===== src/rtl/rf_write_arbiter.sv =====
// rtl/rf_write_arbiter.sv - round-robin write arbiter for a shared clock-enabled register bank
// Optional RF_ARB_LOCK_EN adds req_lock so a granted requester can burst on consecutive cycles.
module rf_write_arbiter #(
  parameter int NREQ = 4,
  parameter int NREG = 8,
  parameter int AW   = 3
) (
  input  logic                 clk_n,
  input  logic                 rst_n,
  input  logic [NREQ-1:0]      req,
  input  logic [NREQ*AW-1:0]   req_addr,
  input  logic [NREQ*16-1:0]   req_data,
`ifdef RF_ARB_LOCK_EN
  input  logic [NREQ-1:0]      req_lock,
`endif
  output logic [NREQ-1:0]      ack,
  output logic                 err,
  output logic [15:0]          D,
  output logic [NREG-1:0]      clk_en,
  output logic                 busy
);

  localparam int IW = (NREQ > 1) ? $clog2(NREQ) : 1;

  logic [IW-1:0]   last;
  logic [NREQ-1:0] elig;
  logic            hold;
  logic            found;
  logic [IW-1:0]   idx;
  logic [IW-1:0]   win;
  logic [AW-1:0]   win_addr;
  logic [15:0]     win_data;
  logic            addr_ok;
  logic [NREG-1:0] win_en;

  // last always names the most recent winner, so a locked burst simply re-grants it
  always_comb begin
    hold = 1'b0;
`ifdef RF_ARB_LOCK_EN
    hold = |(ack & req & req_lock);
`endif
    elig = req & ~ack;
  end

  always_comb begin
    found = 1'b0;
    win   = last;
    idx   = last;
    if (hold) begin
      found = 1'b1;
    end else begin
      for (int k = 1; k <= NREQ; k++) begin
        idx = IW'((int'(last) + k) % NREQ);
        if (!found && elig[idx]) begin
          found = 1'b1;
          win   = idx;
        end
      end
    end
  end

  always_comb begin
    win_addr = req_addr[int'(win)*AW +: AW];
    win_data = req_data[int'(win)*16 +: 16];
    addr_ok  = (int'(win_addr) < NREG);
    win_en   = addr_ok ? (NREG'(1) << win_addr) : '0;
  end

  always_ff @(negedge clk_n or negedge rst_n) begin
    if (!rst_n) begin
      ack    <= '0;
      err    <= 1'b0;
      clk_en <= '0;
      D      <= 16'h0000;
      last   <= IW'(NREQ - 1);
    end else if (found) begin
      ack    <= NREQ'(1) << win;
      err    <= !addr_ok;
      clk_en <= win_en;
      D      <= win_data;
      last   <= win;
    end else begin
      ack    <= '0;
      err    <= 1'b0;
      clk_en <= '0;
    end
  end

  assign busy = (|clk_en) | err;

endmodule


===== config.mk =====
export PLATFORM = ihp-sg13g2
export DESIGN_NAME = rf_write_arbiter
export DESIGN_NICKNAME = d
export VERILOG_FILES = /design/src/rtl/rf_write_arbiter.sv
export SDC_FILE = /design/constraint.sdc
export NUM_CORES = 1
export LEC_CHECK = 0
export ABC_AREA = 1
export BUFFER_PORTS_ARGS = -buffer_cell sg13g2_buf_2
export CORE_MARGIN = 25
export CORE_UTILIZATION = 48
export CTS_CLUSTER_SIZE = 8
export DETAILED_ROUTE_END_ITERATION = 10
export HOLD_SLACK_MARGIN = 0.1
export PLACE_DENSITY = 0.93
export SYNTH_ARGS = -nofsm -noshare
export SYNTH_HDL_FRONTEND = slang
export SYNTH_SLANG_ARGS = --single-unit

===== constraint.sdc =====
create_clock -name clk_n -period 2 [get_ports clk_n]
set_clock_uncertainty 0.2 [all_clocks]
set_input_delay 0.5 -clock clk_n [delete_from_list [all_inputs] [get_ports clk_n]]
set_output_delay 0.5 -clock clk_n [all_outputs]
set_load 0.02 [all_outputs]

; ---- Yosys cells after proc, flatten, opt, wreduce, memory -nomap -nowiden
; Index checks and enable logic that the tools add are counted.
[totals]
in_bits = 82
word_cells = 44
out_inout_bits = 30
ff_bits = 30
[classes]
shift = 4
n_mux = 18
mul = 1
n_bitwise = 2
n_reduce_logical = 7
order_cmp = 4
add_sub_neg = 4
[op_table]
columns = operator, count
row1 = indexed part select 64 x 7 -> 16 bit, 1
row2 = "< comparator 2 x 3 -> 1 bit, second input constant", 4
row3 = indexed part select 12 x 5 -> 3 bit, 1
row4 = binary-select mux 1 bit (select 2 bit), 4
row5 = 2-to-1 mux 1 bit, 8
row6 = 2-to-1 mux 2 bit, 4
row7 = 2-to-1 mux 8 bit, 1
row8 = OR reduction 8 bit, 1
row9 = "<< shifter 1 x 3 -> 8 bit, first input constant", 1
row10 = "adder 2 x 1 -> 2 bit, second input constant", 2
row11 = "adder 2 bit, second input constant", 2
row12 = bitwise AND 4 bit, 1
row13 = "multiplier 2 x 2 -> 4 bit, second input constant", 1
row14 = 2-to-1 mux 4 bit, 1
row15 = inverter 4 bit, 1
row16 = "<< shifter 1 x 2 -> 4 bit, first input constant", 1
row17 = logical AND 1 bit, 3
row18 = zero test 1 bit, 3

; ---- Longest topological paths before layout
; Gate-level depths: netlist (run 1).
[depth]
ltp_word = 18
depth_mapped = 16
depth_no_buf = 16

==> impl_metrics.tcl, run 1 <==
set metrics [dict create \
    status "complete, but fails checks" \
    violated_checks "setup timing" \
    die_w_um 136 \
    ctsLongestPathBuffers 2 \
    class_of_the_most_critical_setup_path "in -> reg" \
    globalRoutemetal2Util 0.284 \
    ys_warn_count 1 \
    drv_fanout 0 \
    synth-seq-area-share 0.417 \
    grt_max_degree 9 \
    number_of_detailed_route_iterations_in_the_first_pass 5 \
    taps 0 \
    ios 112 \
    via_count_of_the_first_global_routing_pass 2736 \
    tightest_slew_ps 271 \
    count_of_clock_tree_sinks 30 \
    global_route.peak_usage_layer "Metal2" \
    rsz0062_at_grt "yes" \
    die_area_mm2 0.0184 \
    netlist_area_mm2 0.00352 \
    drt_drc_violations_left 0 \
    worstPathArrival_ps 2100 \
    fin_ws_ps -1190 \
    timing.hold.ws_ps 148 \
    finalSetupViolCount 59 \
    grt_util_all_layers 0.105 \
    utilization 0.924 \
    timing.critical_path.buf_inv 5 \
    grt_remaining_overflow 0 \
    routed_wire_length_per_instance_um 35.3 \
    top_ff_cell_synth "dfrbpq_1" \
    number_of_instances_in_the_synthesized_netlist 280 \
    globalRoutemetal3Util 0.145 \
    wirelength_um 18400 \
    timing_hold_violations_final 0 \
    cts_inserted_buffers 9 \
    routed_via_density 6.38 \
    htree_depth 3 \
    worst_ep_required_time_ps 910 \
    hold_crit_class "reg -> reg" \
    clk_latency_worst_skew_pair_ps 240 \
    cp_max_fo 5 \
    tritoncts "built" \
    cp_cell_sequence "buf_2, nand3_1, nand3_1, nand2_2, buf_1, nand4_1, nand2_1, nor2b_2, buf_1, buf_1, nand3_1, inv_1, nor2_2, nand2_2, nand2_2, nor2_2" \
    dp_hpwl_um 9300 \
    io_buffer_count 110 \
    ant_nets 0 \
    timing.critical_path.from_type "input port" \
    fp.coreArea_mm2 0.00707 \
    dieHeight_um 136 \
    cap_violations 0 \
    drive_gt1_frac 0.498 \
    area_growth_syn_to_layout_pct 85.5 \
    starting_density_of_the_core 0.498 \
    num-nets-final 602 \
    worst_setup_path_end_kind "register" \
    cp_slowest_cell "nand3_1" \
    slew_viol_final 0 \
    num_vias 3315 \
    synth.avg_cell_area_um2 12.6 \
    drt_iter0_drc 511 \
    globalRoutemetal4Util 0.00896 \
    clockRootBuffer "buf_4" \
    clkTransAtPathRegs_ps 40 \
    reg2reg_setup_slack_ps -280 \
    synth_seq_cells 30 \
    slew-limit-headroom 0.892 \
    grt_antenna_before_repair 0 \
    worst_path_dominant_cell_family "simple AND/OR/NAND/NOR gates" \
    synth.distinct_cells 23 \
    finalWeightedCongestion 0.593 \
    n_antenna_cell 0 \
    synth_fp_nets 362 \
    first_pass_grt_wire_length_um 20500 \
    count_of_standard_cell_rows 22 \
    crit_path_max_incr_delay_ps 170 \
]
-- worst paths after layout --
kind                       depth (start not counted)  startpoint        end
max                                               16      req[1]  clk_en[3]
min                                                2        D[4]       D[4]
max reg2reg                                       16     last[0]  clk_en[3]
min reg2reg                                        2        D[4]       D[4]
max in group asynchronous                          3       rst_n  clk_en[6]
min in group asynchronous                          2       rst_n       D[1]
-- layout by cell type (no fill, tap or decap), types with 2 or more instances in the layout --
cell type,count
nor2_1,39
buf_2,100
nand2_2,35
dfrbpq_1,2
a21oi_2,4
o21ai_1,2
nand2_1,42
buf_1,59
dfrbpq_2,28
xnor2_1,3
nor2_2,18
nor2b_2,8
nor2b_1,17
inv_1,45
a21oi_1,14
buf_4,13
nand3_1,33
nor4_2,2
nor3_2,2
buf_8,46
-- repair_timing --
item,4_1_cts,5_1_grt
setup buffers,42,22
endpoints found under the setup margin,59,59
gates resized for setup,79,46
pin swaps,29,18
hold buffers,0,0
-- through the flow --
stage / instance area, um2 / setup TNS, ps / setup slack [ps] / instances
after floorplan: 3660 / -24670 / -880 / 280
after global routing: 6530 / -41930 / -1300 / 520
final: 6530 / -38850 / -1190 / 520
after detailed placement: 5100 / -33400 / -1140 / 443
after CTS: 6220 / -30150 / -866 / 512
after global placement: 5100 / -30810 / -1040 / 443
-- synth_stat cells, types with 4 or more instances --
master	n	area share
a21oi_1	17	0.044
buf_1	4	0.0082
dfrbpq_1	30	0.42
inv_1	15	0.023
nand2_1	74	0.15
nand3_1	33	0.085
nor2_1	53	0.11
nor2_2	4	0.012
nor2b_1	25	0.064
-- worst reg2reg max path, stage delays in order, from the launching register on --
cell	delay, ps
dfrbpq_1	310
buf_1	170
nand3_1	160
nand3_1	100
nand2_2	100
buf_1	90
nand4_1	70
nand2_1	100
nor2b_2	120
buf_1	120
buf_1	110
nand3_1	160
inv_1	100
nor2_2	50
nand2_2	50
nand2_2	80
nor2_2	80
-- cells by family (layout without fill, tap and decap cells) --
logic type	count (synthesis)	in the layout	synth area share
AND/OR/NAND/NOR	200	200	0.456
buffers and inverters	26	266	0.0587
AO/OA/AOI/OAI	20	20	0.0531
other	1	1	0.00206
flip-flops	30	30	0.417
XOR/XNOR	3	3	0.0124
-- metal layers --
metal	vias up	wire [um]
Metal1	1392	-
Metal2	1526	8210
Metal3	395	6600
Metal4	2	3530
Metal5	-	12
-- final cells by class --
cell class              count  area [um2]
multi-input cells         223        2090
tie cells                   1        7.26
fillers                   171         533
repair buffers            210        2520
flip-flops and latches     30        1520
inverters                  15        88.9
clock buffers               9         131
clock inverters            32         174
-- sequential cells by signal, indices dropped and copies added (netlist names) --
signal / flops
last: 2
ack: 4
D: 16
clk_en: 8
Power of run 1 is not shown: default switching activity piles up to over one toggle a cycle in this logic, so the estimate is an artifact.
==> inputs of run 2 (changes only) <==
CORE_UTILIZATION = 35   (was 48)
PLACE_DENSITY = 0.73   (was 0.93)
RECOVER_POWER = 100   (was unset)
==> impl_metrics.tcl, run 2 (synthesis gave the netlist of run 1 again) <==
set metrics [dict create \
    status "complete, but fails checks" \
    violated_checks "setup timing" \
    slew-limit-headroom 0.903 \
    fin_ws_ps -800 \
    slew_viol_final 0 \
    timing.hold.ws_ps 125 \
    crit_top_cell "buf_2" \
    clockRootBuffer "buf_4" \
    grt_max_degree 9 \
    cp_cell_sequence "buf_16, nand2_2, o21ai_1, nand2b_1, nand2_2, a21oi_2, xnor2_1, buf_2, buf_2, nor2_2, buf_2, nand2_1, nand3_1, nor2b_1, nor2_1" \
    reg2reg_setup_slack_ps 120 \
    timing.critical_path.buf_inv 4 \
    reg2reg_from "last[0]" \
    worst_path_dominant_cell_family "simple AND/OR/NAND/NOR gates" \
    cp_slowest_cell "o21ai_1" \
    htree_depth 3 \
    cp_max_fo 4 \
    ios 112 \
    via_count_of_the_first_global_routing_pass 2555 \
    routed_via_density 5.04 \
    rsz0062_at_grt "yes" \
    dieHeight_um 150 \
    dp_hpwl_um 9550 \
    grt_antenna_before_repair 0 \
    drt_drc_violations_left 0 \
    taps 0 \
    cts_inserted_buffers 9 \
    starting_density_of_the_core 0.359 \
    num-nets-final 570 \
    top_regs "D x16, clk_en x8, ack x4" \
    drive_gt1_frac 0.473 \
    hold_end "D[4]" \
    hold_wc_startpoint "D[4]" \
    finalSetupViolCount 59 \
    timing_hold_violations_final 0 \
    worstPathArrival_ps 1700 \
    die_w_um 150 \
    routed_wire_length_per_instance_um 25.5 \
    critical_path.reg2reg.endpoint "clk_en[5]" \
    cts_hold_buf 0 \
    clk_latency_worst_skew_pair_ps 230 \
    count_of_standard_cell_rows 26 \
    fp.coreArea_mm2 0.00981 \
    class_of_the_most_critical_setup_path "in -> reg" \
    first_pass_grt_wire_length_um 17800 \
    layout.cells.most_common_list "buf_2, nor2_1, inv_1" \
    cap_violations 0 \
    drt_iter0_drc 143 \
    die_area_mm2 0.0226 \
    worst_setup_path_end_kind "register" \
    critical_path_cell_count 15 \
    n_antenna_cell 0 \
    num_vias 2458 \
    area_growth_syn_to_layout_pct 76.6 \
    number_of_detailed_route_iterations_in_the_first_pass 4 \
    crit_path_max_incr_delay_ps 150 \
    r2r.worst_path.cells 13 \
    grt_remaining_overflow 0 \
    most_common_library_cell_in_the_layout_ignoring_fill_and_taps "buf_2" \
    count_of_clock_tree_sinks 30 \
    tightest_slew_ps 244 \
    ctsLongestPathBuffers 2 \
    io_buffer_count 110 \
    whs_path_depth 2 \
    hold_crit_class "reg -> reg" \
    ant_nets 0 \
    largest-register "D" \
    tritoncts "built" \
    finalWeightedCongestion 0.595 \
    timing.critical_path.from_type "input port" \
    grt_util_all_layers 0.0742 \
    drv_fanout 0 \
    worst_ep_required_time_ps 900 \
    clkTransAtPathRegs_ps 30 \
    wirelength_um 12400 \
    largest_register_ff_count 16 \
    utilization 0.634 \
]
## run 2: cell types whose count changed in the layout (fill, tap and decap cells not counted), moves of 3 or more
cell,before,now
nor2b_1,17,23
buf_16,1,4
nor2_2,18,11
nor2_1,39,46
buf_8,46,39
nor2b_2,8,2
buf_1,59,38
buf_2,100,94
## run 2: how the worst max path moves through the flow
stage,from,end
after detailed placement,req[2],clk_en[6]
after global routing,req[3],clk_en[1]
after global placement,req[2],D[1]
after floorplan,req[2],clk_en[1]
after CTS,req[2],D[9]
final,req[2],D[9]
## run 2: timing repair
action                     in CTS  in global routing
setup buffers                  15                  9
setup endpoints to repair      59                 59
resized for setup              89                 14
pin swaps                      17                  4
## run 2: cell type report
| cell class | instances | area [um2] |
|---|---|---|
| timing repair buffer | 178 | 2270 |
| tie | 1 | 7.26 |
| inverter | 15 | 92.5 |
| clock inverter | 32 | 174 |
| sequential | 30 | 1520 |
| fill | 544 | 3590 |
| multi-input combinational | 223 | 2020 |
| clock buffer | 9 | 131 |
## run 2: worst reg2reg max path: cells and delay by family, from the launching register on
family                    cells  stage delay [ps]
AOI/OAI and AO/OA             2              220
xor gates and xnor gates      1              110
buffers and inverters         3              320
DFF                           1              300
and+or+nand+nor               7              610
## run 2: routing by layer
layer / track usage / routed length [um] / vias up
Metal1: - / - / 1329
Metal2: 0.174 / 6130 / 1099
Metal3: 0.127 / 6110 / 30
Metal4: 0.00145 / 186 / 0
Metal5: 0 / 0 / -
## run 2: stage by stage
stage / instance area (um2) / setup WS (ps) / instances / setup TNS, ps
finish: 6220 / -800 / 488 / -27560
global route: 6220 / -906 / 488 / -31570
CTS: 6080 / -756 / 481 / -26300
detailed placement: 4950 / -1030 / 426 / -31620
global placement: 4950 / -998 / 426 / -30070
floorplan: 3660 / -880 / 280 / -24670
Power of run 2 is left out for the same reason.
